The PDK used here is ASAP7 with modified .lib files: the timing, capacitance and power values were changed, while the .lef, .gds and wire RC files are unchanged. All results below are for the modified .lib, and differ from what the original PDK gives.

### src/rtl/fa_anneal_sched_pkg.sv
// Shared types for the full-adder p-bit scheduler: FSM states, job modes, clamp encoding.
// Latency: none (types and a pure combinational helper only).
// Backpressure: n/a.
package fa_sched_pkg;

    typedef enum logic [2:0] {
        IDLE,
        SETTLE,
        ANNEAL,
        SAMPLE,
        DONE
    } state_t;

    localparam logic [1:0] MODE_FWD  = 2'd0;
    localparam logic [1:0] MODE_INV  = 2'd1;
    localparam logic [1:0] MODE_SUB  = 2'd2;
    localparam logic [1:0] MODE_FREE = 2'd3;

    // bit1 = clamped, bit0 = clamp value
    localparam logic [1:0] CLAMP_FREE = 2'b00;
    localparam logic [1:0] CLAMP_0    = 2'b10;
    localparam logic [1:0] CLAMP_1    = 2'b11;

    // Field order matches the network bit order {cout,s,cin,b,a}, so the
    // packed struct can be indexed as a flat vector with bit i at [2i+1:2i].
    typedef struct packed {
        logic [1:0] cout;
        logic [1:0] s;
        logic [1:0] cin;
        logic [1:0] b;
        logic [1:0] a;
    } clamp_t;

    function automatic logic [1:0] clamp_of(input logic v);
        return v ? CLAMP_1 : CLAMP_0;
    endfunction

    // Which network nodes are pinned, and to what, for each job mode.
    function automatic clamp_t clamp_map(input logic [1:0] mode, input logic [2:0] bits);
        clamp_t c;
        c = '0;
        case (mode)
            MODE_FWD: begin
                c.a   = clamp_of(bits[2]);
                c.b   = clamp_of(bits[1]);
                c.cin = clamp_of(bits[0]);
            end
            MODE_INV: begin
                c.s    = clamp_of(bits[2]);
                c.cout = clamp_of(bits[1]);
            end
            MODE_SUB: begin
                c.a   = clamp_of(bits[2]);
                c.s   = clamp_of(bits[1]);
                c.cin = clamp_of(bits[0]);
            end
            default: c = '0;
        endcase
        return c;
    endfunction

endpackage

### src/rtl/fa_anneal_sched_if.sv
// Job request and result return handshakes between host and scheduler.
// Latency: none (wiring only).
// Backpressure: valid/ready on both the job and the result channel.
interface fa_anneal_sched_if;
    logic       job_valid;
    logic       job_ready;
    logic [1:0] job_mode;
    logic [2:0] job_bits;
    logic       res_valid;
    logic       res_ready;
    logic [4:0] res_bits;

    modport master (
        output job_valid, job_mode, job_bits, res_ready,
        input  job_ready, res_valid, res_bits
    );

    modport slave (
        input  job_valid, job_mode, job_bits, res_ready,
        output job_ready, res_valid, res_bits
    );
endinterface

### src/rtl/fa_anneal_sched_tally.sv
// Five per-p-bit ones counters with clear/enable and a strict-majority output.
// Latency: counts update on the enabled edge; majority is combinational from the counts.
// Backpressure: none; the caller gates en for exactly the sample window.
module pbit_tally #(
    parameter int N_SAMPLES = 1024
) (
    input  logic       clk,
    input  logic       reset,
    input  logic       clr,
    input  logic       en,
    input  logic [4:0] bits,
    output logic [4:0] maj
);
    localparam int TW = $clog2(N_SAMPLES + 1);
    // 2*count needs one extra bit; compare against N at that width.
    localparam logic [TW:0] N_X = (TW + 1)'(N_SAMPLES);

    logic [TW-1:0] cnt [5];

    // Accumulate ones while enabled; clearing wins over counting.
    always_ff @(posedge clk) begin
        if (reset || clr) begin
            for (int i = 0; i < 5; i++) cnt[i] <= '0;
        end else if (en) begin
            for (int i = 0; i < 5; i++) cnt[i] <= cnt[i] + TW'(bits[i]);
        end
    end

    // Majority is strict: exactly half ones resolves to 0.
    always_comb begin
        maj = '0;
        for (int i = 0; i < 5; i++) maj[i] = {cnt[i], 1'b0} > N_X;
    end
endmodule

### src/rtl/fa_anneal_sched.sv
// Runs one full-adder p-bit job: clamp, settle in reset, anneal I_0 (FA_SCHED_ANNEAL_EN), sample, vote.
// Latency: SETTLE_CYCLES + anneal + N_SAMPLES + 1 cycles from job acceptance to res_valid.
// Backpressure: one job at a time; job_ready only in IDLE, result held until res_ready.
module fa_anneal_sched
    import fa_sched_pkg::*;
#(
    parameter logic [3:0] I0_START      = 4'd1,
    parameter logic [3:0] I0_END        = 4'd4,
    parameter int         STEP_CYCLES   = 256,
    parameter int         N_SAMPLES     = 1024,
    parameter int         SETTLE_CYCLES = 2
) (
    input  logic               clk,
    input  logic               reset,
    fa_anneal_sched_if.slave   bus,
    output logic               fa_reset,
    output logic               fa_update_mode,
    output logic [3:0]         fa_i0,
    output logic [1:0]         a_clamp,
    output logic [1:0]         b_clamp,
    output logic [1:0]         cin_clamp,
    output logic [1:0]         s_clamp,
    output logic [1:0]         cout_clamp,
    input  logic [4:0]         fa_p_bits
);
    localparam int CMAX0 = (N_SAMPLES > STEP_CYCLES) ? N_SAMPLES : STEP_CYCLES;
    localparam int CMAX  = (CMAX0 > SETTLE_CYCLES) ? CMAX0 : SETTLE_CYCLES;
    localparam int CW    = $clog2(CMAX + 1);

    state_t        state, state_nxt;
    logic [CW-1:0] cnt, cnt_nxt;
    logic [3:0]    i0_nxt;
    clamp_t        clamp, clamp_nxt;
    logic [9:0]    clamp_vec;
    logic [4:0]    maj;
    logic [4:0]    res;
    logic          accept;

    assign bus.job_ready = (state == IDLE);
    assign accept        = bus.job_valid && bus.job_ready;

    // State, phase counter, temperature and clamp registers.
    always_ff @(posedge clk) begin
        if (reset) begin
            state <= IDLE;
            cnt   <= '0;
            fa_i0 <= I0_START;
            clamp <= '0;
        end else begin
            state <= state_nxt;
            cnt   <= cnt_nxt;
            fa_i0 <= i0_nxt;
            clamp <= clamp_nxt;
        end
    end

    // Phase sequencing; one shared counter times whichever phase is active.
    always_comb begin
        state_nxt = state;
        cnt_nxt   = cnt;
        i0_nxt    = fa_i0;
        clamp_nxt = clamp;
        case (state)
            IDLE: begin
                cnt_nxt   = '0;
                i0_nxt    = I0_START;
                clamp_nxt = '0;
                if (accept) begin
                    state_nxt = SETTLE;
                    clamp_nxt = clamp_map(bus.job_mode, bus.job_bits);
`ifdef FA_SCHED_ANNEAL_EN
                    i0_nxt    = I0_START;
`else
                    i0_nxt    = I0_END;
`endif
                end
            end
            SETTLE: begin
                if (cnt == CW'(SETTLE_CYCLES - 1)) begin
                    cnt_nxt   = '0;
`ifdef FA_SCHED_ANNEAL_EN
                    state_nxt = ANNEAL;
`else
                    state_nxt = SAMPLE;
`endif
                end else begin
                    cnt_nxt = cnt + CW'(1);
                end
            end
            ANNEAL: begin
                // >= rather than == so a start above the end still leaves after one step.
                if (cnt == CW'(STEP_CYCLES - 1)) begin
                    cnt_nxt = '0;
                    if (fa_i0 >= I0_END) state_nxt = SAMPLE;
                    else                 i0_nxt    = fa_i0 + 4'd1;
                end else begin
                    cnt_nxt = cnt + CW'(1);
                end
            end
            SAMPLE: begin
                if (cnt == CW'(N_SAMPLES - 1)) begin
                    cnt_nxt   = '0;
                    state_nxt = DONE;
                end else begin
                    cnt_nxt = cnt + CW'(1);
                end
            end
            DONE: begin
                if (bus.res_ready) begin
                    state_nxt = IDLE;
                    clamp_nxt = '0;
                end
            end
            default: state_nxt = IDLE;
        endcase
    end

    pbit_tally #(.N_SAMPLES(N_SAMPLES)) u_tally (
        .clk   (clk),
        .reset (reset),
        .clr   (state == IDLE),
        .en    (state == SAMPLE),
        .bits  (fa_p_bits),
        .maj   (maj)
    );

    assign clamp_vec = clamp;

    // Result: vote per bit, but a clamped node reports its clamp value.
    always_comb begin
        res = '0;
        if (state == DONE) begin
            for (int i = 0; i < 5; i++) res[i] = clamp_vec[2*i+1] ? clamp_vec[2*i] : maj[i];
        end
    end

    assign bus.res_valid  = (state == DONE);
    assign bus.res_bits   = res;
    assign fa_reset       = (state == IDLE) || (state == SETTLE);
    assign fa_update_mode = 1'b0;
    assign a_clamp        = clamp.a;
    assign b_clamp        = clamp.b;
    assign cin_clamp      = clamp.cin;
    assign s_clamp        = clamp.s;
    assign cout_clamp     = clamp.cout;
endmodule

### src/flat_wrapper.sv
// flat-port wrapper written by rule: the top's interface ports become plain ports
module fa_anneal_sched_flat import fa_sched_pkg::*;
#(
    parameter logic [3:0] I0_START      = 4'd1,
    parameter logic [3:0] I0_END        = 4'd4,
    parameter int         STEP_CYCLES   = 256,
    parameter int         N_SAMPLES     = 1024,
    parameter int         SETTLE_CYCLES = 2
)
  (clk, reset, fa_reset, fa_update_mode, fa_i0, a_clamp, b_clamp, cin_clamp, s_clamp, cout_clamp, fa_p_bits, bus_job_valid, bus_job_mode, bus_job_bits, bus_res_ready, bus_job_ready, bus_res_valid, bus_res_bits);
  fa_anneal_sched_if bus_i ();
  input  logic clk;
  input  logic reset;
  output logic fa_reset;
  output logic fa_update_mode;
  output logic [3:0] fa_i0;
  output logic [1:0] a_clamp;
  output logic [1:0] b_clamp;
  output logic [1:0] cin_clamp;
  output logic [1:0] s_clamp;
  output logic [1:0] cout_clamp;
  input  logic [4:0] fa_p_bits;
  input wire logic [$bits(bus_i.job_valid)-1:0] bus_job_valid;
  input wire logic [$bits(bus_i.job_mode)-1:0] bus_job_mode;
  input wire logic [$bits(bus_i.job_bits)-1:0] bus_job_bits;
  input wire logic [$bits(bus_i.res_ready)-1:0] bus_res_ready;
  output wire logic [$bits(bus_i.job_ready)-1:0] bus_job_ready;
  output wire logic [$bits(bus_i.res_valid)-1:0] bus_res_valid;
  output wire logic [$bits(bus_i.res_bits)-1:0] bus_res_bits;
  assign bus_i.job_valid = bus_job_valid;
  assign bus_i.job_mode = bus_job_mode;
  assign bus_i.job_bits = bus_job_bits;
  assign bus_i.res_ready = bus_res_ready;
  assign bus_job_ready = bus_i.job_ready;
  assign bus_res_valid = bus_i.res_valid;
  assign bus_res_bits = bus_i.res_bits;
  fa_anneal_sched #(.I0_START(I0_START), .I0_END(I0_END), .STEP_CYCLES(STEP_CYCLES), .N_SAMPLES(N_SAMPLES), .SETTLE_CYCLES(SETTLE_CYCLES)) u_core (.clk(clk), .reset(reset), .bus(bus_i), .fa_reset(fa_reset), .fa_update_mode(fa_update_mode), .fa_i0(fa_i0), .a_clamp(a_clamp), .b_clamp(b_clamp), .cin_clamp(cin_clamp), .s_clamp(s_clamp), .cout_clamp(cout_clamp), .fa_p_bits(fa_p_bits));
endmodule
### config.mk
export PLATFORM = asap7
export DESIGN_NAME = fa_anneal_sched_flat
export DESIGN_NICKNAME = d
export VERILOG_FILES = /design/src/rtl/fa_anneal_sched_pkg.sv /design/src/rtl/fa_anneal_sched_if.sv /design/src/rtl/fa_anneal_sched_tally.sv /design/src/rtl/fa_anneal_sched.sv /design/src/flat_wrapper.sv
export SDC_FILE = /design/constraint.sdc
export NUM_CORES = 1
export LEC_CHECK = 0
export BC_NLDM_LIB_FILES = /design/modified/asap7sc7p5t_AO_RVT_FF_nldm_211120.lib /design/modified/asap7sc7p5t_INVBUF_RVT_FF_nldm_220122.lib /design/modified/asap7sc7p5t_OA_RVT_FF_nldm_211120.lib /design/modified/asap7sc7p5t_SIMPLE_RVT_FF_nldm_211120.lib /design/modified/asap7sc7p5t_SEQ_RVT_FF_nldm_220123.lib
export BUFFER_PORTS_ARGS = -buffer_cell BUFx4_ASAP7_75t_R
export CAP_MARGIN = 0
export CORE_UTILIZATION = 56
export CORNER = BC
export CTS_BUF_LIST = BUFx2_ASAP7_75t_R BUFx4_ASAP7_75t_R BUFx8_ASAP7_75t_R
export CTS_CLUSTER_SIZE = 10
export DETAILED_ROUTE_END_ITERATION = 8
export GPL_TIMING_DRIVEN = 0
export HOLD_SLACK_MARGIN = 10.0
export PLACE_DENSITY_LB_ADDON = 0.2
export RECOVER_POWER = 50
export SYNTH_ARGS = -nofsm -noshare
export SYNTH_HDL_FRONTEND = slang
export SYNTH_SLANG_ARGS = --single-unit
### constraint.sdc
# times in ps, capacitances in fF
create_clock -name clk -period 150 [get_ports clk]
set_input_delay 0 -clock clk [delete_from_list [all_inputs] [get_ports clk]]
set_output_delay 0 -clock clk [all_outputs]
set_load 0.5 [all_outputs]
### asap7_excerpts/config.mk
# From asap7/config.mk (excerpt)
# The design's config.mk overrides what is set with ?=.
export DONT_USE_CELLS          = *x1p*_ASAP7* *xp*_ASAP7*
export DONT_USE_CELLS          += SDF* ICG*
export IO_PLACER_H             ?= M4
export IO_PLACER_V             ?= M5
export PLACE_DENSITY ?= 0.60
export MIN_ROUTING_LAYER       ?= M2
export MIN_CLK_ROUTING_LAYER   ?= M4
export MAX_ROUTING_LAYER       ?= M7
### asap7_excerpts/tech.lef
# From asap7/lef/asap7_tech_1x_201209.lef (excerpt)
LAYER M2
  TYPE ROUTING ;
  DIRECTION HORIZONTAL ;
  WIDTH 0.018 ;
  PITCH 0.045 0.036 ;
END M2
LAYER M3
  TYPE ROUTING ;
  DIRECTION VERTICAL ;
  PITCH 0.036 ;
  WIDTH 0.018 ;
END M3
LAYER M4
  TYPE ROUTING ;
  DIRECTION HORIZONTAL ;
  PITCH 0.048 ;
  WIDTH 0.024 ;
END M4
LAYER M5
  TYPE ROUTING ;
  DIRECTION VERTICAL ;
  PITCH 0.048 ;
  WIDTH 0.024 ;
END M5
LAYER M6
  TYPE ROUTING ;
  DIRECTION HORIZONTAL ;
  PITCH 0.064 ;
  WIDTH 0.032 ;
END M6
LAYER M7
  TYPE ROUTING ;
  DIRECTION VERTICAL ;
  PITCH 0.064 ;
  WIDTH 0.032 ;
  TYPE ROUTING ;
  DIRECTION VERTICAL ;
END M7
# From asap7/lef/asap7sc7p5t_28_R_1x_220121a.lef (excerpt)
SITE asap7sc7p5t
  CLASS CORE ;
  SIZE 0.054 BY 0.270 ;
END asap7sc7p5t
### asap7_excerpts/setRC.tcl
# From asap7/setRC.tcl (excerpt)
# Resistance in kohm and capacitance in fF, per um of wire. Final timing uses extracted values instead.
set_layer_rc -layer M2 -resistance 4.62311E-02 -capacitance 1.84542E-01
set_layer_rc -layer M3 -resistance 3.63251E-02 -capacitance 1.53955E-01
set_layer_rc -layer M4 -resistance 2.03083E-02 -capacitance 1.89434E-01
set_layer_rc -layer M5 -resistance 1.93005E-02 -capacitance 1.71593E-01
set_layer_rc -layer M6 -resistance 1.18619E-02 -capacitance 1.76146E-01
set_layer_rc -layer M7 -resistance 1.25311E-02 -capacitance 1.47030E-01
set_wire_rc -signal -resistance 3.23151E-02 -capacitance 1.73323E-01
set_wire_rc -clock -resistance 5.13971E-02 -capacitance 1.44549E-01
### asap7_excerpts/modified/cells.lib
/* modified .lib (not the original values) */
/* Excerpt of the modified library that the flow read. Cells: for some kinds of gate, the type with
   the most total area after synthesis (run 1). It also covers part of the worst setup path after
   synthesis (run 1). Delay tables are given for some arcs of that path, cut to the rows and columns
   near its slews and loads. The other tables are samples, cut to their first index points. Units
   and nominal conditions, the same in each file, are given once. Other cells, attributes and tables
   are omitted. */
/* /design/modified/asap7sc7p5t_AO_RVT_FF_nldm_211120.lib (modified) */
library (asap7sc7p5t_AO_RVT_FF_nldm_211120) {
  delay_model : table_lookup;
  capacitive_load_unit (1,ff);
  leakage_power_unit : "1pW";
  time_unit : "1ps";
  voltage_unit : "1V";
  nom_voltage : 0.77;
  lu_table_template (delay_template_7x7_x1) {
    variable_1 : input_net_transition;
    variable_2 : total_output_net_capacitance;
  }
  cell (AO21x1_ASAP7_75t_R) {
    area : 0.08748;
    leakage_power () {
      value : 33.6262;
    }
    pin (Y) {
      direction : output;
      function : "(A1 * A2) + (B)";
      max_capacitance : 46.08;
      timing () {
        related_pin : "A1";
        timing_sense : positive_unate;
        timing_type : combinational;
        cell_rise (delay_template_7x7_x1) {
          index_1 ("5, 10");
          index_2 ("0.72, 1.44, 2.88");
          values ( \
            "7.87552, 9.32838, 11.9307", \
            "8.43629, 9.89152, 12.4904" \
          );
        }
      }
    }
    pin (A1) {
      direction : input;
      capacitance : 0.638608;
      rise_capacitance : 0.638608;
      fall_capacitance : 0.629945;
    }
    pin (A2) {
      direction : input;
      capacitance : 0.653198;
      rise_capacitance : 0.653198;
      fall_capacitance : 0.653021;
    }
    pin (B) {
      direction : input;
      capacitance : 0.653497;
      rise_capacitance : 0.645623;
      fall_capacitance : 0.653497;
    }
  }
}
/* /design/modified/asap7sc7p5t_INVBUF_RVT_FF_nldm_220122.lib (modified) */
library (asap7sc7p5t_INVBUF_RVT_FF_nldm_211120) {
  lu_table_template (delay_template_7x7_x1) {
    variable_1 : input_net_transition;
    variable_2 : total_output_net_capacitance;
  }
  cell (BUFx2_ASAP7_75t_R) {
    area : 0.0729;
    leakage_power () {
      value : 36.531;
    }
    pin (Y) {
      direction : output;
      function : "A";
      max_capacitance : 92.16;
      timing () {
        related_pin : "A";
        timing_sense : positive_unate;
        timing_type : combinational;
        cell_rise (delay_template_7x7_x1) {
          index_1 ("5, 10");
          index_2 ("1.44, 2.88");
          values ( \
            "10.1381, 11.9652", \
            "11.3563, 13.1787" \
          );
        }
      }
    }
    pin (A) {
      direction : input;
      capacitance : 0.727073;
      rise_capacitance : 0.727073;
      fall_capacitance : 0.72665;
    }
  }
  cell (INVx1_ASAP7_75t_R) {
    area : 0.04374;
    leakage_power () {
      value : 14.3511;
    }
    pin (Y) {
      direction : output;
      function : "!A";
      max_capacitance : 46.08;
      timing () {
        related_pin : "A";
        timing_sense : negative_unate;
        timing_type : combinational;
        cell_rise (delay_template_7x7_x1) {
          index_1 ("5, 10, 20");
          index_2 ("0.72, 1.44");
          values ( \
            "4.83918, 6.67921", \
            "6.21629, 8.24607", \
            "8.16516, 10.8613" \
          );
        }
      }
    }
    pin (A) {
      direction : input;
      capacitance : 0.74525;
      rise_capacitance : 0.745209;
      fall_capacitance : 0.74525;
    }
  }
}
/* /design/modified/asap7sc7p5t_OA_RVT_FF_nldm_211120.lib (modified) */
library (asap7sc7p5t_OA_RVT_FF_nldm_211120) {
  lu_table_template (delay_template_7x7_x1) {
    variable_1 : input_net_transition;
    variable_2 : total_output_net_capacitance;
  }
  power_lut_template (power_template_7x7_x1) {
    variable_1 : input_transition_time;
    variable_2 : total_output_net_capacitance;
  }
  cell (OAI21x1_ASAP7_75t_R) {
    area : 0.11664;
    leakage_power () {
      value : 56.7763;
    }
    pin (Y) {
      direction : output;
      function : "(!A1 * !A2) + (!B)";
      max_capacitance : 46.08;
      timing () {
        related_pin : "A1";
        timing_sense : negative_unate;
        timing_type : combinational;
        cell_rise (delay_template_7x7_x1) {
          index_1 ("5, 10, 20");
          index_2 ("0.72, 1.44");
          values ( \
            "5.33687, 6.67803", \
            "6.39066, 7.71078", \
            "8.14933, 9.78215" \
          );
        }
      }
      internal_power () {
        related_pin : "B";
        when : "(!A1 * A2)";
        rise_power (power_template_7x7_x1) {
          index_1 ("5, 10");
          index_2 ("0.72, 1.44, 2.88");
          values ( \
            "0.806996, 0.8226, 0.844303", \
            "0.788301, 0.797717, 0.817612" \
          );
        }
      }
    }
    pin (A1) {
      direction : input;
      capacitance : 1.62337;
      rise_capacitance : 1.62337;
      fall_capacitance : 1.60465;
    }
    pin (A2) {
      direction : input;
      capacitance : 1.41339;
      rise_capacitance : 1.41167;
      fall_capacitance : 1.41339;
    }
    pin (B) {
      direction : input;
      capacitance : 1.80635;
      rise_capacitance : 1.80553;
      fall_capacitance : 1.80635;
    }
  }
}
/* /design/modified/asap7sc7p5t_SIMPLE_RVT_FF_nldm_211120.lib (modified) */
library (asap7sc7p5t_SIMPLE_RVT_FF_nldm_250407) {
  lu_table_template (delay_template_7x7) {
    variable_1 : input_net_transition;
    variable_2 : total_output_net_capacitance;
  }
  power_lut_template (power_template_7x7) {
    variable_1 : input_transition_time;
    variable_2 : total_output_net_capacitance;
  }
  cell (AND2x2_ASAP7_75t_R) {
    area : 0.08748;
    pin (Y) {
      direction : output;
      function : "(A * B)";
      max_capacitance : 92.16;
      timing () {
        related_pin : "B";
        timing_sense : positive_unate;
        timing_type : combinational;
        cell_rise (delay_template_7x7) {
          index_1 ("5, 10");
          index_2 ("1.44, 2.88");
          values ( \
            "10.3323, 12.1154", \
            "11.3653, 13.1406" \
          );
        }
      }
    }
    pin (A) {
      direction : input;
      capacitance : 0.548561;
      rise_capacitance : 0.548561;
      fall_capacitance : 0.537609;
    }
    pin (B) {
      direction : input;
      capacitance : 0.559701;
      rise_capacitance : 0.558855;
      fall_capacitance : 0.559701;
    }
  }
  cell (AND3x1_ASAP7_75t_R) {
    area : 0.08748;
    cell_leakage_power : 39.3342;
    leakage_power () {
      value : 39.3342;
    }
    pin (Y) {
      direction : output;
      function : "(A * B * C)";
      max_capacitance : 46.08;
    }
    pin (A) {
      direction : input;
      capacitance : 0.633722;
      rise_capacitance : 0.632849;
      fall_capacitance : 0.633722;
    }
    pin (B) {
      direction : input;
      capacitance : 0.594074;
      rise_capacitance : 0.594074;
      fall_capacitance : 0.583238;
    }
    pin (C) {
      direction : input;
      capacitance : 0.626054;
      rise_capacitance : 0.626054;
      fall_capacitance : 0.614474;
    }
  }
  cell (NAND2x1_ASAP7_75t_R) {
    area : 0.08748;
    cell_leakage_power : 46.0044;
    leakage_power () {
      value : 46.0044;
    }
    pin (Y) {
      direction : output;
      function : "(!A) + (!B)";
      max_capacitance : 46.08;
      timing () {
        related_pin : "A";
        timing_sense : negative_unate;
        timing_type : combinational;
        cell_rise (delay_template_7x7) {
          index_1 ("5, 10, 20");
          index_2 ("0.72, 1.44, 2.88");
          values ( \
            "5.66111, 7.12276, 9.96399", \
            "6.85761, 8.32799, 11.1886", \
            "8.97484, 10.7244, 13.6977" \
          );
        }
      }
    }
    pin (A) {
      direction : input;
      capacitance : 1.18688;
      rise_capacitance : 1.18688;
      fall_capacitance : 1.14984;
    }
    pin (B) {
      direction : input;
      capacitance : 1.1886;
      rise_capacitance : 1.18683;
      fall_capacitance : 1.1886;
    }
  }
  cell (NOR2x1_ASAP7_75t_R) {
    area : 0.08748;
    cell_leakage_power : 24.3126;
    leakage_power () {
      value : 24.3126;
    }
    pin (Y) {
      direction : output;
      function : "(!A * !B)";
      max_capacitance : 46.08;
      timing () {
        related_pin : "A";
        timing_sense : negative_unate;
        timing_type : combinational;
        cell_rise (delay_template_7x7) {
          index_1 ("5, 10");
          index_2 ("0.72, 1.44, 2.88");
          values ( \
            "4.46188, 5.70414, 8.13384", \
            "5.26333, 6.54524, 8.9871" \
          );
        }
      }
    }
    pin (A) {
      direction : input;
      capacitance : 1.56879;
      rise_capacitance : 1.51596;
      fall_capacitance : 1.56879;
    }
    pin (B) {
      direction : input;
      capacitance : 1.59003;
      rise_capacitance : 1.59003;
      fall_capacitance : 1.58721;
    }
  }
  cell (OR3x1_ASAP7_75t_R) {
    area : 0.08748;
    cell_leakage_power : 34.9472;
    leakage_power () {
      value : 34.9472;
    }
    pin (Y) {
      direction : output;
      function : "(A) + (B) + (C)";
      max_capacitance : 46.08;
      timing () {
        related_pin : "C";
        timing_sense : positive_unate;
        timing_type : combinational;
        cell_fall (delay_template_7x7) {
          index_1 ("10, 20, 40");
          index_2 ("0.72, 1.44");
          values ( \
            "15.887, 17.8629", \
            "17.1981, 19.1649", \
            "19.1625, 21.1942" \
          );
        }
      }
      internal_power () {
        related_pin : "C";
        rise_power (power_template_7x7) {
          index_1 ("5, 10, 20");
          index_2 ("0.72, 1.44");
          values ( \
            "0.543379, 0.561161", \
            "0.529852, 0.543992", \
            "0.517163, 0.529807" \
          );
        }
      }
    }
    pin (A) {
      direction : input;
      capacitance : 0.77136;
      rise_capacitance : 0.77136;
      fall_capacitance : 0.769911;
    }
    pin (B) {
      direction : input;
      capacitance : 0.723561;
      rise_capacitance : 0.709723;
      fall_capacitance : 0.723561;
    }
    pin (C) {
      direction : input;
      capacitance : 0.762596;
      rise_capacitance : 0.747132;
      fall_capacitance : 0.762596;
    }
  }
  cell (OR5x1_ASAP7_75t_R) {
    area : 0.11664;
    pin (Y) {
      direction : output;
      function : "(A) + (B) + (C) + (D) + (E)";
      max_capacitance : 46.08;
      timing () {
        related_pin : "E";
        timing_sense : positive_unate;
        timing_type : combinational;
        cell_fall (delay_template_7x7) {
          index_1 ("5, 10, 20, 40, 80");
          index_2 ("2.88, 5.76");
          values ( \
            "30.673, 37.2186", \
            "31.3187, 37.8594", \
            "32.4349, 38.9659", \
            "34.2812, 40.8366", \
            "36.795, 43.4436" \
          );
        }
      }
    }
    pin (A) {
      direction : input;
      capacitance : 0.669461;
      rise_capacitance : 0.669461;
      fall_capacitance : 0.667214;
    }
    pin (B) {
      direction : input;
      capacitance : 0.616524;
      rise_capacitance : 0.603079;
      fall_capacitance : 0.616524;
    }
    pin (C) {
      direction : input;
      capacitance : 0.614159;
      rise_capacitance : 0.600062;
      fall_capacitance : 0.614159;
    }
    pin (D) {
      direction : input;
      capacitance : 0.614638;
      rise_capacitance : 0.599446;
      fall_capacitance : 0.614638;
    }
    pin (E) {
      direction : input;
      capacitance : 0.662746;
      rise_capacitance : 0.646586;
      fall_capacitance : 0.662746;
    }
  }
  cell (TIELOx1_ASAP7_75t_R) {
    area : 0.04374;
    cell_leakage_power : 0.755773;
    leakage_power () {
      value : 0.755773;
    }
    pin (L) {
      direction : output;
      function : "0";
    }
  }
  cell (XNOR2x2_ASAP7_75t_R) {
    area : 0.16038;
    cell_leakage_power : 117.317;
    leakage_power () {
      value : 117.317;
    }
    pin (Y) {
      direction : output;
      function : "(A * B) + (!A * !B)";
      max_capacitance : 92.16;
    }
    pin (A) {
      direction : input;
      capacitance : 1.58007;
      rise_capacitance : 1.57071;
      fall_capacitance : 1.58007;
    }
    pin (B) {
      direction : input;
      capacitance : 1.48094;
      rise_capacitance : 1.48094;
      fall_capacitance : 1.3406;
    }
  }
  cell (XOR2x2_ASAP7_75t_R) {
    area : 0.16038;
    pin (Y) {
      direction : output;
      function : "(A * !B) + (!A * B)";
      max_capacitance : 92.16;
      timing () {
        related_pin : "B";
        timing_sense : non_unate;
        timing_type : combinational;
        cell_rise (delay_template_7x7) {
          index_1 ("20, 40");
          index_2 ("1.44, 2.88, 5.76");
          values ( \
            "16.1608, 17.6561, 20.2048", \
            "18.6852, 20.1739, 22.7193" \
          );
        }
      }
    }
    pin (A) {
      direction : input;
      capacitance : 1.45391;
      rise_capacitance : 1.34133;
      fall_capacitance : 1.45391;
    }
    pin (B) {
      direction : input;
      capacitance : 1.57934;
      rise_capacitance : 1.57934;
      fall_capacitance : 1.56979;
    }
  }
}
/* /design/modified/asap7sc7p5t_SEQ_RVT_FF_nldm_220123.lib (modified) */
library (asap7sc7p5t_SEQ_RVT_FF_nldm_220123) {
  lu_table_template (delay_template_7x7) {
    variable_1 : input_net_transition;
    variable_2 : total_output_net_capacitance;
  }
  power_lut_template (passive_power_template_7x1) {
    variable_1 : input_transition_time;
  }
  cell (DFFHQNx1_ASAP7_75t_R) {
    area : 0.2916;
    leakage_power () {
      value : 84.3909;
    }
    pin (QN) {
      direction : output;
      function : "IQN";
      max_capacitance : 46.08;
      timing () {
        related_pin : "CLK";
        timing_sense : non_unate;
        timing_type : rising_edge;
        cell_fall (delay_template_7x7) {
          index_1 ("5, 10");
          index_2 ("2.88, 5.76");
          values ( \
            "33.6681, 40.8447", \
            "34.907, 42.0827" \
          );
        }
      }
    }
    pin (CLK) {
      direction : input;
      capacitance : 0.704713;
      rise_capacitance : 0.698556;
      fall_capacitance : 0.704713;
      internal_power () {
        when : "(!D * !QN)";
        fall_power (passive_power_template_7x1) {
          index_1 ("5, 10, 20");
          values ( \
            "0.802932, 0.796451, 0.790682" \
          );
        }
      }
    }
    pin (D) {
      direction : input;
      capacitance : 0.838823;
      rise_capacitance : 0.838823;
      fall_capacitance : 0.835996;
    }
    ff (IQN,IQNN) {
      clocked_on : "CLK";
      next_state : "!D";
    }
  }
}
(results with the modified .lib)
# After elaboration in Yosys (flattened, before gate mapping)
# Memories as Yosys holds them, arrays and structs flattened.
# Cells that the tools add are included.
# W data, S select, Z words.
[totals] ram_bits=55 input_bits=14 memories=1 elab_cells=97 ff_bits=28
[mem_list] memory="u_core.u_tally.cnt" words=5 word_bits=11 read_ports=5 rd_ports_with_merged_regs=0 wr=5 line_no="fa_anneal_sched_tally.sv:18" source="logic [TW-1:0] cnt [5];"
[op_classes] eq_ne=16 n_addsub=7 n_bitwise=5 magnitude_cmp=6 n_mux=42 n_reduce_logical=12
[ops] cell="$mux W11" count=8
[ops] cell="$gt A12 B11 Y1 const B" count=5
[ops] cell="$add A11 B1 Y11" count=5
[ops] cell="$pmux W11 S4" count=1
[ops] cell="$mux W3" count=7
[ops] cell="$mux W10" count=2
[ops] cell="$pmux W10 S2" count=1
[ops] cell="$pmux W3 S5" count=1
[ops] cell="$mux W1" count=13
[ops] cell="$add A11 B1 Y11 const B" count=1
[ops] cell="$eq A11 B1 Y1 const B" count=1
[ops] cell="$eq A11 B10 Y1 const B" count=1
[ops] cell="$eq A11 B8 Y1 const B" count=1
[ops] cell="$mux W2" count=4
[ops] cell="$mux W4" count=2
[ops] cell="$ne A2 B1 Y1 const B" count=4
[ops] cell="$pmux W4 S2" count=1
[ops] cell="$eq A3 B2 Y1 const B" count=2
[ops] cell="$ne A2 B2 Y1 const B" count=3
[ops] cell="$reduce_and A6 Y1" count=1
[ops] cell="$mux W5" count=1
[ops] cell="$or A1 B1 Y1" count=5
[ops] cell="$add A4 B1 Y4 const B" count=1
[ops] cell="$ge A4 B3 Y1 const B" count=1
[ops] cell="other kinds (14)" count=16

# Depth between registers and ports, before layout
# Gate-level depths: netlist (run 1).
[depth] ltp_word=5 depth_mapped=8 depth_no_buf=5

# Modules after synthesis
# A second synthesis (run 1) with hierarchy kept.
[unflattened] cells_unflattened=488 hier_area_um2=64.035
[by_module_without_submodules] module="pbit_tally" seq_area_each_um2=16.038 cells_per_inst=280 area_per_inst_um2=39.526 instances=1
[by_module_without_submodules] module="fa_anneal_sched" seq_area_each_um2=7.873 cells_per_inst=208 area_per_inst_um2=24.509 instances=1

# Worst setup path after synthesis (run 1)
# No wires, ideal clock.
[synth_timing] path_kind="register to register" startpoint="memory u_core.u_tally.cnt[0][48] in the netlist's numbering" endpoint="memory u_core.u_tally.cnt[0][53] in the netlist's numbering" required_time_ps=138.0 setup_time_ps=12.0 path_stages_with_launch=6 arrival_time_ps=152.1 n_path_buf=0 period_less_slack_ps=164.2 setup_slack_ps=-14.2 path_cell_list="DFFHQNx1 OR3x1 OR5x1 OR5x1 XOR2x2 AND2x2"
[synth_rtl] element="start: declaration" line_no="fa_anneal_sched_tally.sv:18"

# Cells and area after synthesis (run 1), for the excerpt's cell types
[synth_cell_usage] cell_type="DFFHQNx1" count=82 total_area_um2=23.911
[synth_cell_usage] cell_type="OAI21x1" count=29 total_area_um2=3.383
[synth_cell_usage] cell_type="OR3x1" count=33 total_area_um2=2.887
[synth_cell_usage] cell_type="AND3x1" count=32 total_area_um2=2.799
[synth_cell_usage] cell_type="AO21x1" count=30 total_area_um2=2.624
[synth_cell_usage] cell_type="AND2x2" count=24 total_area_um2=2.100
[synth_cell_usage] cell_type="INVx1" count=48 total_area_um2=2.100
[synth_cell_usage] cell_type="NOR2x1" count=23 total_area_um2=2.012
[synth_cell_usage] cell_type="XNOR2x2" count=10 total_area_um2=1.604
[synth_cell_usage] cell_type="XOR2x2" count=10 total_area_um2=1.604
[synth_cell_usage] cell_type="NAND2x1" count=18 total_area_um2=1.575
[synth_cell_usage] cell_type="BUFx2" count=19 total_area_um2=1.385
[synth_cell_usage] cell_type="OR5x1" count=10 total_area_um2=1.166
[synth_cell_usage] cell_type="TIELOx1" count=1 total_area_um2=0.044
[synth_cell_usage] cell_type="other types (23)" count=118 total_area_um2=13.224
[synth_cell_usage] cell_type="total" count=487 total_area_um2=62.417

# Slew, load and delay along the worst setup path after synthesis (run 1)
# No wires, ideal clock.
[synth_path_start] path_kind="register to register" launch_clock_arrival_ps=0.0
[synth_path_arcs] cell_type="DFFHQNx1" pins="CLK -> QN" edges="rise -> fall" input_slew_ps=0.0 load_fF=5.60 cell_delay_ps=39.2 out_arrival_ps=39.2
[synth_path_arcs] cell_type="OR3x1" pins="C -> Y" edges="fall -> fall" input_slew_ps=30.3 load_fF=0.66 cell_delay_ps=18.1 out_arrival_ps=57.3
[synth_path_arcs] cell_type="OR5x1" pins="E -> Y" edges="fall -> fall" input_slew_ps=6.7 load_fF=4.24 cell_delay_ps=34.0 out_arrival_ps=91.2
[synth_path_arcs] cell_type="OR5x1" pins="E -> Y" edges="fall -> fall" input_slew_ps=22.5 load_fF=4.33 cell_delay_ps=36.0 out_arrival_ps=127.2
[synth_path_arcs] cell_type="XOR2x2" pins="B -> Y" edges="fall -> rise" input_slew_ps=22.8 load_fF=0.56 cell_delay_ps=15.6 out_arrival_ps=142.8
[synth_path_arcs] cell_type="AND2x2" pins="B -> Y" edges="rise -> rise" input_slew_ps=3.8 load_fF=0.84 cell_delay_ps=9.3 out_arrival_ps=152.1
[synth_capture] arrival_time_ps=152.1 required_time_ps=138.0 setup_slack_ps=-14.2

(results with the modified .lib)
==> results of run 1 <==
==> layer usage <==
metal | share of wire [%] | up-vias | global-route usage, %
M7 | 0 | - | 0
M6 | 0 | 0 | 0
M5 | 2.9 | 0 | 3.41
M4 | 7.0 | 39 | 2.00
M3 | 53 | 253 | 23.2
M2 | 37 | 2782 | 22.7
M1 | - | 2068 | -
==> cell families after synthesis <==
logic type / synth area share [%]
AND/OR/NAND/NOR: 28.9
AO/OA/AOI/OAI: 21.0
flip-flops: 38.3
buffers and inverters: 6.56
XOR/XNOR: 5.14
other: 0.0701
==> Yosys cell counts <==
cell	count	area share, %
DFFHQNx1	82	38
INVx1	48	3.4
OR3x1	33	4.6
AND3x1	32	4.5
AO21x1	30	4.2
OAI21x1	29	5.4
AND2x2	24	3.4
NOR2x1	23	3.2
OA21x2	21	3.4
BUFx2	19	2.2
NAND2x1	18	2.5
OA211x2	18	3.4
OR4x1	14	2.3
AND4x1	13	2.1
OR2x2	10	1.4
OR5x1	10	1.9
XNOR2x2	10	2.6
XOR2x2	10	2.6
AND3x2	6	0.98
AO32x1	5	0.93
AND4x2	4	0.75
AOI21x1	4	0.75
AOI211x1	3	0.84
NOR3x1	3	0.77
AO221x1	2	0.47
BUFx3	2	0.28
BUFx4f	2	0.37
OA31x2	2	0.70
OAI22x1	2	0.47
AND5x1	1	0.19
AO21x2	1	0.16
BUFx6f	1	0.23
INVx2	1	0.093
OA22x2	1	0.23
OR3x2	1	0.16
OR4x2	1	0.19
TIELOx1	1	0.070
==> state kept, by name, indices dropped and copies added, names as in the netlist <==
name                count
u_core.b_clamp          2
u_core.cin_clamp        1
u_core.fa_i0            4
u_core.cnt             11
u_core.state            3
u_core.a_clamp          2
u_core.u_tally.cnt     55
u_core.s_clamp          2
u_core.cout_clamp       2
==> stage by stage <==
step	total power (W)	hold slack [ps]	setup TNS, ps	util [%]	std cells
floorplan	0.00239	4.80	-78.7	-	487
global placement	0.00261	20.7	-380	63.3	597
detailed placement	0.00263	21.0	-442	63.3	597
CTS	0.00332	10.1	-103	73.7	728
global route	0.00355	11.0	-248	76.1	742
finish	0.00347	12.4	-126	76.1	742
==> report_power, final <==
part | internal [W] | leakage (nW) | switching, W
clock | 0.000138 | 0.322 | 0.000383
sequential | 0.00106 | 8.11 | 0.0000745
combinational | 0.00100 | 23.6 | 0.000811
total | 0.00220 | 32.1 | 0.00127
==> cells in the final DEF, fill, tap and decap left out, types with 2 or more instances in the layout <==
cell type   n
AND2x2     17
AND2x4      7
AND3x1     30
AND3x2      7
AND4x1     13
AND4x2      4
AO21x1     30
AO221x1     2
AO32x1      5
AOI211x1    3
AOI21x1     4
BUFx2      71
BUFx3      72
BUFx4      28
BUFx4f      7
BUFx6f     17
DFFHQNx1   59
DFFHQNx2   23
INVx1      43
INVx2       7
INVx3       2
INVx4       4
NAND2x1    17
NOR2x1     22
NOR3x1      2
OA211x2    18
OA21x2     21
OA31x2      2
OAI21x1    29
OAI22x1     2
OR2x2      10
OR3x1      31
OR3x2       4
OR4x1      12
OR4x2       3
OR5x1       9
XNOR2x2    10
XOR2x2     10
==> timing repair <==
action / CTS / global route
gates cloned: 1 / 1
resized for setup: 40 / 44
setup buffers: 58 / 15
hold endpoints to repair: 72 / 8
pin swaps: 28 / 41
hold buffers: 56 / 3
endpoints found under the setup margin: 57 / 56
==> worst max path at each step <==
| stage | start | endpoint | depth (start not counted) |
|---|---|---|---|
| floorplan | u_core.u_tally.cnt[0][48] | u_core.u_tally.cnt[0][53] | 5 |
| global placement | u_core.cnt[4] | u_core.cnt[3] | 5 |
| finish | u_core.u_tally.cnt[0][49] | bus_res_bits[4] | 6 |
| detailed placement | u_core.cnt[2] | u_core.cnt[3] | 5 |
| global route | u_core.u_tally.cnt[0][49] | bus_res_bits[4] | 6 |
| CTS | u_core.u_tally.cnt[0][48] | bus_res_bits[4] | 6 |
==> cell type report <==
cell class / count / share of cell area [%]
Sequential cell: 82 / 29.5
Timing Repair Buffer: 164 / 17.9
Clock inverter: 7 / 0.638
Buffer: 22 / 2.75
Inverter: 49 / 2.75
Clock buffer: 9 / 0.798
Tie cell: 1 / 0.0532
Multi-Input combinational cell: 332 / 43.0
Tap cell: 76 / 2.69
==> worst max-delay path: stages (launching register included) <==
cell and delay, ps:
DFFHQNx1 43, AND4x1 17, AND4x1 17, OA211x2 14, INVx2 4, OA211x2 17
BUFx4f 9
==> summary.md, run 1 <==
| Metric | Value |
|---|---|
| Cell at the root of the clock tree | `BUFx2` |
| Routability congestion estimate | `0.534` |
| Yosys warnings | `1` |
| Min-Delay Path Class | `in2reg` |
| Worst-case headroom to the max-slew limit | `82.9%` |
| Final Setup Violations | `24` |
| WHS Endpoint | `u_core.u_tally.cnt[0][45]` |
| Critical path class | `reg2out` |
| Port buffer count | `34` |
| Vias | `5,142` |
| Depth of the most critical reg-to-reg path | `6` |
| Pin count of the biggest net entering global routing | `14` |
| Violations in the final reports | `setup timing` |
| Leakage | `32.1 nW` |
| Routed wire length on M3 | `748 um` |
| Post-place instance area | `68.4 sq um` |
| Global route total overflow | `0` |
| Wire length of the first global-routing pass | `2240 um` |
| Gate Count Post-Synth | `487` |
| DRT iter0 DRCs | `117` |
| Share of final-layout standard cells stronger than drive strength 1 | `52.7%` |
| Die width | `12.6 um` |
| Clk pin slew, worst setup/hold paths | `30 ps` |
| Clock tree from TritonCTS | `built` |
| Total routing usage reported by global routing | `10.6%` |
| HPWL after detailed placement | `842 um` |
| Deepest clock path buffer count | `2` |
| Critical-path maximum fanout | `4` |
| Post-Route Skew | `4.89 ps` |
| Cell area after technology mapping | `62.4 sq um` |
| Fraction of the yosys area taken by sequential cells | `38.3%` |
| Arrival time reported for the critical path endpoint | `166 ps` |
| Max-cap violation count | `0` |
| Wirelength per Cell | `1.89 um` |
| Synth cell types | `37` |
| Top-level port count | `37` |
| Final hold violations | `0` |
| Via-to-Cell Ratio | `6.93` |
| Startpoint type of the worst setup path | `flop` |
| Maximum level of the CTS H-tree | `3` |
| Source of the worst hold timing path | `fa_p_bits[4]` |
| Max Transition Viols Final | `0` |
| Cell row count | `38` |
| Via count of the first global-routing pass | `4,857` |
| Result of the run | `complete, but fails checks` |
| CP endpoint kind | `output port` |
| Setup WS pre-CTS | `-15.5 ps` |
| Highest ir drop seen on vdd | `25.2 mV` |
| Net Count, Synth | `501` |
| Setup slack after layout | `-15.7 ps` |
| Register bit count reported by yosys | `82` |
| Final wirelength | `1400 um` |
| Final instance area | `82.2 sq um` |
| Clk Latency, worst-skew pair | `44 ps` |
| Diode insertion count for antenna repair | `0` |
| Sequential Area | `24.2 sq um` |
| Die area | `158 sq um` |
| Number of buffers created by CTS | `9` |
| Number of nets at the end of the flow | `675` |
| Initial Util | `57.8%` |
| First drt pass iteration count | `4` |
| Required time of the worst setup path | `150 ps` |
| Max Clock Freq | `6040 MHz` |
| Unrepaired setup endpoints after global routing | `yes` |
| Standard cell core area | `108 sq um` |
| Wire length on M2 | `512 um` |
| Detail Route M4 WL | `98 um` |
| Pwr dens | `42,200 nW/um^2` |
| Tightest Pin Transition | `54.7 ps` |
| Layout area overhead | `31.8%` |
| Number of fill cells | `524` |
| Area used by multi-input combinational logic | `35.3 sq um` |
| Setup slack on the worst flop-to-flop path | `-8 ps` |
| Worst reg2reg endpoint | `u_core.u_tally.cnt[0][21]` |
| Hold-critical path depth | `7` |
| Synthesized area per cell | `0.128 sq um` |
| Total clock sinks | `82` |
| Share of the clock period used by the worst path after layout | `110%` |
| Final antenna-violating net count | `0` |
| RR Startpoint | `u_core.u_tally.cnt[0][12]` |
| Final critical delay including setup and external delays | `166 ps` |
| Drc violations | `0` |
| Die Ht | `12.6 um` |
Note: power is estimated with default switching activity, not from simulation.
==> inputs of run 2 (changes only) <==
--- a/config.mk
+++ b/config.mk
@@ -8,7 +8,7 @@
 export BC_NLDM_LIB_FILES = /design/modified/asap7sc7p5t_AO_RVT_FF_nldm_211120.lib /design/modified/asap7sc7p5t_INVBUF_RVT_FF_nldm_220122.lib /design/modified/asap7sc7p5t_OA_RVT_FF_nldm_211120.lib /design/modified/asap7sc7p5t_SIMPLE_RVT_FF_nldm_211120.lib /design/modified/asap7sc7p5t_SEQ_RVT_FF_nldm_220123.lib
 export BUFFER_PORTS_ARGS = -buffer_cell BUFx4_ASAP7_75t_R
 export CAP_MARGIN = 0
-export CORE_UTILIZATION = 56
+export CORE_UTILIZATION = 60
 export CORNER = BC
 export CTS_BUF_LIST = BUFx2_ASAP7_75t_R BUFx4_ASAP7_75t_R BUFx8_ASAP7_75t_R
 export CTS_CLUSTER_SIZE = 10
==> constraint.sdc (replaced) <==
# times in ps, capacitances in fF
create_clock -name clk -period 155 [get_ports clk]
set_input_delay 0 -clock clk [delete_from_list [all_inputs] [get_ports clk]]
set_output_delay 0 -clock clk [all_outputs]
set_load 0.5 [all_outputs]
(results with the modified .lib)
==> summary.md, run 2 (same netlist as run 1, synthesis figures left out) <==
| Metric | Value |
|---|---|
| GR M2 Demand/Resource | `22.3% (-0.36 points)` |
| Max Clock Freq | `6160 MHz` |
| End-of-flow core utilization | `79.2% (+3.1 points)` |
| Clk pin slew, worst setup/hold paths | `28 ps (-2 ps)` |
| Final hold violations | `0 (unchanged)` |
| Share of final-layout standard cells stronger than drive strength 1 | `51.4% (-1.3 points)` |
| Result of the run | `complete, but fails checks` |
| Pin count of the biggest net entering global routing | `13 (-1)` |
| Global route total overflow | `0 (unchanged)` |
| Max-cap violation count | `0 (unchanged)` |
| Port buffer count | `34 (unchanged)` |
| Switching share of total power | `36.4% (-0.16 points)` |
| Drc violations | `0 (unchanged)` |
| Largest register FFs | `55 (unchanged)` |
| Clock tree from TritonCTS | `built` |
| Top library cells by usage in the layout, fill and taps aside | `BUFx2, BUFx3, DFFHQNx1` |
| Min-Delay Path Class | `in2reg` |
| Worst-case headroom to the max-slew limit | `81.6% (-1.3 points)` |
| Routed wire length on M3 | `723 um (-3.3%)` |
| Pwr dens | `39,800 nW/um^2 (-5.5%)` |
| Worst reg2reg endpoint | `u_core.state[2]` |
| Highest-utilization routing layer at the global route stage | `M3` |
| Proportion of power drawn by combinational gates | `51.0% (-1.4 points)` |
| Post-Route Skew | `4.04 ps (-0.855 ps)` |
| Post-place instance area | `68.1 sq um (-0.36%)` |
| Total routing usage reported by global routing | `10.7% (+0.059 points)` |
| Cell row count | `37 (-2.6%)` |
| Setup slack after layout | `-7.44 ps (+8.23 ps)` |
| Critical-path maximum fanout | `4 (unchanged)` |
| Leakage | `31.0 nW (-3.4%)` |
| Most flop-heavy register | `u_core.u_tally.cnt` |
| M4 track demand over resource in global routing | `3.23% (+1.2 points)` |
| Layout area overhead | `28.7%` |
| Wirelength per Cell | `1.84 um (-2.3%)` |
| Hold-critical path depth | `7 (unchanged)` |
| Most frequent standard cell in the layout excluding fill and tap cells | `BUFx2` |
| Tightest Pin Transition | `58.8 ps (+4.09 ps)` |
| Die width | `12.2 um (-2.9%)` |
| Final instance area | `80.3 sq um (-2.3%)` |
| Clk Latency, worst-skew pair | `43 ps (about the same)` |
| Critical path class | `reg2out` |
| Depth of the most critical reg-to-reg path | `6 (unchanged)` |
| Violations in the final reports | `setup timing` |
| Die Ht | `12.2 um (-2.9%)` |
| CP endpoint kind | `output port` |
| Top-level port count | `37 (unchanged)` |
| Required time of the worst setup path | `155 ps (+5 ps)` |
| Sequential group share of total power | `34.2% (+1.6 points)` |
| Hold Worst Slack | `12.2 ps (-0.240 ps)` |
| Final wirelength | `1350 um (-3.6%)` |
| Max Transition Viols Final | `0 (unchanged)` |
| Die area | `149 sq um (-5.6%)` |
| DRT iter0 DRCs | `83 (-29%)` |
| Cell at the root of the clock tree | `BUFx2` |
| Arrival time reported for the critical path endpoint | `162 ps (-3 ps)` |
| Initial Util | `61.5% (+3.8 points)` |
| Count of placed standard cells including taps | `595 (-0.34%)` |
| Setup slack on the worst flop-to-flop path | `1 ps (+10 ps)` |
| RR Startpoint | `u_core.cnt[1]` |
| Total clock sinks | `82 (unchanged)` |
| Final critical delay including setup and external delays | `162 ps` |
| Number of nets at the end of the flow | `667 (-1.2%)` |
| First drt pass iteration count | `4 (unchanged)` |
| Detail Route M4 WL | `109 um (+11%)` |
| Share of the clock period used by the worst path after layout | `105%` |
| Diode insertion count for antenna repair | `0 (unchanged)` |
| Standard cell core area | `101 sq um (-6.1%)` |
| Via count of the first global-routing pass | `4,701 (-3.2%)` |
| Routability congestion estimate | `0.525 (-1.7%)` |
| Fraction of M3 tracks used by global routing | `23.3% (+0.16 points)` |
| Share of total power in the clock network | `14.8% (-0.2 points)` |
| Number of buffers created by CTS | `9 (unchanged)` |
| WHS Endpoint | `u_core.u_tally.cnt[0][23]` |
| Total internal power | `0.00203 W (-7.5%)` |
| Wire length on M2 | `476 um (-7.0%)` |
| Final Setup Violations | `5 (-79%)` |
| Wire length of the first global-routing pass | `2080 um (-6.8%)` |
| Biggest regs | `u_core.u_tally.cnt x55, u_core.cnt x11, u_core.fa_i0 x4` |
| Highest ir drop seen on vdd | `17.1 mV (-32%)` |
| Maximum level of the CTS H-tree | `3 (unchanged)` |
| Unrepaired setup endpoints after global routing | `yes` |
| Startpoint type of the worst setup path | `flop` |
| Deepest clock path buffer count | `2 (unchanged)` |
| Source of the worst hold timing path | `fa_p_bits[2]` |
| HPWL after detailed placement | `826 um (-1.9%)` |
| Final antenna-violating net count | `0 (unchanged)` |
| Via-to-Cell Ratio | `7.09 (+2.3%)` |
| Vias | `5,190 (+0.93%)` |
| Final instance count without filler cells | `732 (-1.3%)` |
| Sw Pwr | `0.00116 W (-8.2%)` |
[run 2: changes by cell type in the layout (fill, tap and decap cells not counted), sizes merged]
cell / before / now
INV: 56 / 54
BUF: 195 / 189
[run 2: worst max-delay path by stage]
stage	start	end	slack, ps	cells after the start
2_1_floorplan	u_core.u_tally.cnt[0][48]	u_core.u_tally.cnt[0][53]	-2	5
3_3_place_gp	u_core.u_tally.cnt[0][48]	u_core.u_tally.cnt[0][53]	-8	5
3_5_place_dp	u_core.u_tally.cnt[0][48]	u_core.u_tally.cnt[0][53]	-9	5
4_1_cts	u_core.u_tally.cnt[0][17]	bus_res_bits[1]	-11	6
5_1_grt	u_core.u_tally.cnt[0][17]	bus_res_bits[1]	-12	6
6_report	u_core.u_tally.cnt[0][17]	bus_res_bits[1]	-7	6
[run 2: power by group through the flow]
stage               clock network [W]  registers, W  logic, W
floorplan                           0       0.00114   0.00114
global placement                    0       0.00115   0.00135
detailed placement                  0       0.00115   0.00136
CTS                          0.000475       0.00109   0.00155
global route                 0.000495       0.00110   0.00168
finish                       0.000473       0.00109   0.00163
[run 2: area by class of cell]
type                    count  area [sq um]
fillers                   471          21.1
inverters                  49          2.25
multi-input cells         332          34.7
repair buffers            156          13.6
clock inverters             5         0.321
tie cells                   1        0.0437
well taps                  74          2.16
flip-flops and latches     82          24.2
clock buffers              11         0.802
plain buffers              22          2.14
[run 2: worst max-delay path, stage by stage (launching register included)]
cell and delay [ps]:
DFFHQNx2 40, AND4x1 16, AND4x1 17, OA211x2 14, INVx2 4, OA211x2 18
BUFx4f 10
[run 2: timing repair]
item | in CTS | in global routing
setup buffers | 47 | 17
resized for setup | 35 | 23
gates cloned | 1 | 1
endpoints found under the setup margin | 49 | 46
pin swaps | 16 | 17
hold buffers | 56 | 1
endpoints found under the hold margin | 73 | 1
[run 2: per-stage QoR]
| step | total power, W | worst slack [ps] | TNS [ps] |
|---|---|---|---|
| finish | 0.00320 | -7.44 | -29.9 |
| global route | 0.00327 | -12.1 | -60.0 |
| CTS | 0.00311 | -11.0 | -35.8 |
| detailed placement | 0.00251 | -8.72 | -228 |
| global placement | 0.00250 | -7.69 | -190 |
| floorplan | 0.00229 | -2.32 | -2.80 |
[run 2: per-layer routing]
layer / vias up / share of wire [%]
M1: 2053 / -
M2: 2806 / 35
M3: 288 / 54
M4: 43 / 8.1
M5: 0 / 3.0
M6: 0 / 0
M7: - / 0
==> inputs of run 3 (changes only) <==
==> constraint.sdc (replaced) <==
# times in ps, capacitances in fF
create_clock -name clk -period 155 [get_ports clk]
set_input_delay 15.5 -clock clk [delete_from_list [all_inputs] [get_ports clk]]
set_output_delay 15.5 -clock clk [all_outputs]
set_load 0.5 [all_outputs]
(results with the modified .lib)
==> summary.md, run 3 (same netlist as run 1, synthesis figures left out) <==
| Metric | Value |
|---|---|
| Result of the run | `complete, but fails checks` |
| Violations in the final reports | `setup timing` |
| Cell at the root of the clock tree | `BUFx2` |
| Required time of the worst setup path | `140 ps (-15 ps)` |
| Count of placed standard cells including taps | `595 (unchanged)` |
| Setup slack after layout | `-22.9 ps (-15.5 ps)` |
| Most frequent standard cell in the layout excluding fill and tap cells | `BUFx3` |
| Cell row count | `37 (unchanged)` |
| Total clock sinks | `82 (unchanged)` |
| Global route total overflow | `0 (unchanged)` |
| Biggest regs | `u_core.u_tally.cnt x55, u_core.cnt x11, u_core.fa_i0 x4` |
| Number of buffers created by CTS | `9 (unchanged)` |
| Worst-case headroom to the max-slew limit | `81.7% (about the same)` |
| First drt pass iteration count | `3 (-1)` |
| DRT iter0 DRCs | `96 (+16%)` |
| Tightest Pin Transition | `58.7 ps (-0.133 ps)` |
| Diode insertion count for antenna repair | `0 (unchanged)` |
| Critical-path maximum fanout | `4 (unchanged)` |
| Unrepaired setup endpoints after global routing | `yes` |
| Startpoint type of the worst setup path | `flop` |
| Maximum level of the CTS H-tree | `3 (unchanged)` |
| End-of-flow core utilization | `79.3% (+0.14 points)` |
| Port buffer count | `34 (unchanged)` |
| Share of final-layout standard cells stronger than drive strength 1 | `51.4% (about the same)` |
| Max-cap violation count | `0 (unchanged)` |
| Min-Delay Path Class | `in2reg` |
| Total routing usage reported by global routing | `10.3% (-0.38 points)` |
| Final instance count without filler cells | `720 (-1.6%)` |
| Drc violations | `0 (unchanged)` |
| Via-to-Cell Ratio | `7.06 (-0.37%)` |
| Pin count of the biggest net entering global routing | `13 (unchanged)` |
| Highest ir drop seen on vdd | `17.1 mV (-0.33%)` |
| Most flop-heavy register | `u_core.u_tally.cnt` |
| Setup WS pre-CTS | `-8.72 ps (unchanged)` |
| Leakage | `31.8 nW (+2.8%)` |
| Final Setup Violations | `11 (+6)` |
| Number of fill cells | `459 (-2.5%)` |
| Wirelength per Cell | `1.85 um (+0.16%)` |
| Pwr dens | `40,500 nW/um^2 (+1.6%)` |
| Die width | `12.2 um (unchanged)` |
| Clock tree from TritonCTS | `built` |
| Deepest clock path buffer count | `2 (unchanged)` |
| Final critical delay including setup and external delays | `178 ps (+15.5 ps)` |
| Standard cell core area | `101 sq um (unchanged)` |
| Layout area overhead | `28.9%` |
| Top library cells by usage in the layout, fill and taps aside | `BUFx3, DFFHQNx1, BUFx2` |
| Routability congestion estimate | `0.525 (unchanged)` |
| Vias | `5,086 (-2.0%)` |
| Critical path class | `reg2out` |
| Final hold violations | `0 (unchanged)` |
| Initial Util | `61.5% (unchanged)` |
| Final antenna-violating net count | `0 (unchanged)` |
| Die area | `149 sq um (unchanged)` |
| Arrival time reported for the critical path endpoint | `162 ps (about the same)` |
| CP endpoint kind | `output port` |
| Max Transition Viols Final | `0 (unchanged)` |
| Number of nets at the end of the flow | `655 (-1.8%)` |
| Clk Latency, worst-skew pair | `43 ps (about the same)` |
| HPWL after detailed placement | `826 um (unchanged)` |
| Post-Route Skew | `4.36 ps (+0.322 ps)` |
| Top-level port count | `37 (unchanged)` |
| Via count of the first global-routing pass | `4,615 (-1.8%)` |
| Clk pin slew, worst setup/hold paths | `30 ps (+2 ps)` |
| Wire length of the first global-routing pass | `2020 um (-2.8%)` |
| Largest register FFs | `55 (unchanged)` |
| Final wirelength | `1330 um (-1.5%)` |
| Die Ht | `12.2 um (unchanged)` |
| Share of the clock period used by the worst path after layout | `115% (+10 points)` |
| Max Clock Freq | `5620 MHz (-8.7%)` |
==> run 3: changes by cell type in the layout (fill, tap and decap cells not counted), sizes merged <==
cell,delta
BUF,-12
==> run 3: final cells by class <==
cell class	instances	area [sq um]	share of cell area (%)
Buffer	21	2.25	2.79
Clock buffer	11	0.802	0.997
Clock inverter	5	0.321	0.399
Inverter	49	2.25	2.79
Multi-Input combinational cell	332	35.0	43.5
Sequential cell	82	24.2	30.1
Tap cell	74	2.16	2.68
Tie cell	1	0.0437	0.0544
Timing Repair Buffer	145	13.4	16.6
==> run 3: what timing repair did <==
action                                  4_1_cts  5_1_grt
resized for setup                            41       38
endpoints found under the setup margin       52       43
pin swaps                                    20       27
gates cloned                                  1        1
hold endpoints to repair                     32        5
hold buffers                                 33        3
setup buffers                                54       20
==> run 3: stage by stage <==
step	TNS (ps)	cell area (sq um)	hold WS, ps	power [W]
detailed placement	-228	68.1	34.6	0.00251
CTS	-111	77.3	10.4	0.00314
global route	-195	80.5	10.7	0.00333
global placement	-190	68.1	33.9	0.00250
floorplan	-2.80	62.5	20.3	0.00229
finish	-108	80.5	11.5	0.00326
==> run 3: final timing paths <==
kind | from | to | slack [ps] | depth (start not counted)
max | u_core.u_tally.cnt[0][17] | bus_res_bits[1] | -23 | 6
min | reset | u_core.fa_i0[2] | 11 | 4
max reg2reg | u_core.u_tally.cnt[0][4] | u_core.u_tally.cnt[0][10] | -2 | 7
min reg2reg | u_core.u_tally.cnt[0][21] | u_core.u_tally.cnt[0][21] | 36 | 1
==> run 3: power by group <==
part	internal (W)	switching [W]	total (W)
registers	0.00102	0.0000657	0.00109
clock network	0.000129	0.000344	0.000473
logic	0.000921	0.000774	0.00169
total	0.00207	0.00118	0.00326
==> run 3: worst max-delay path, cell delays in order (launching register included) <==
cell      delay, ps
DFFHQNx2         41
AND4x1           16
AND4x1           17
OA211x2          14
INVx2             4
OA211x2          18
BUFx4f           10
==> run 3: metal layers <==
| layer | part of all wire (%) | vias up | global-route usage [%] | routed length [um] |
|---|---|---|---|---|
| M1 | - | 2029 | - | - |
| M2 | 36 | 2744 | 21.7 | 485 |
| M3 | 53 | 267 | 22.4 | 705 |
| M4 | 7.9 | 46 | 3.23 | 105 |
| M5 | 2.5 | 0 | 2.49 | 33 |
| M6 | 0 | 0 | 0 | 0 |
| M7 | 0 | - | 0 | 0 |
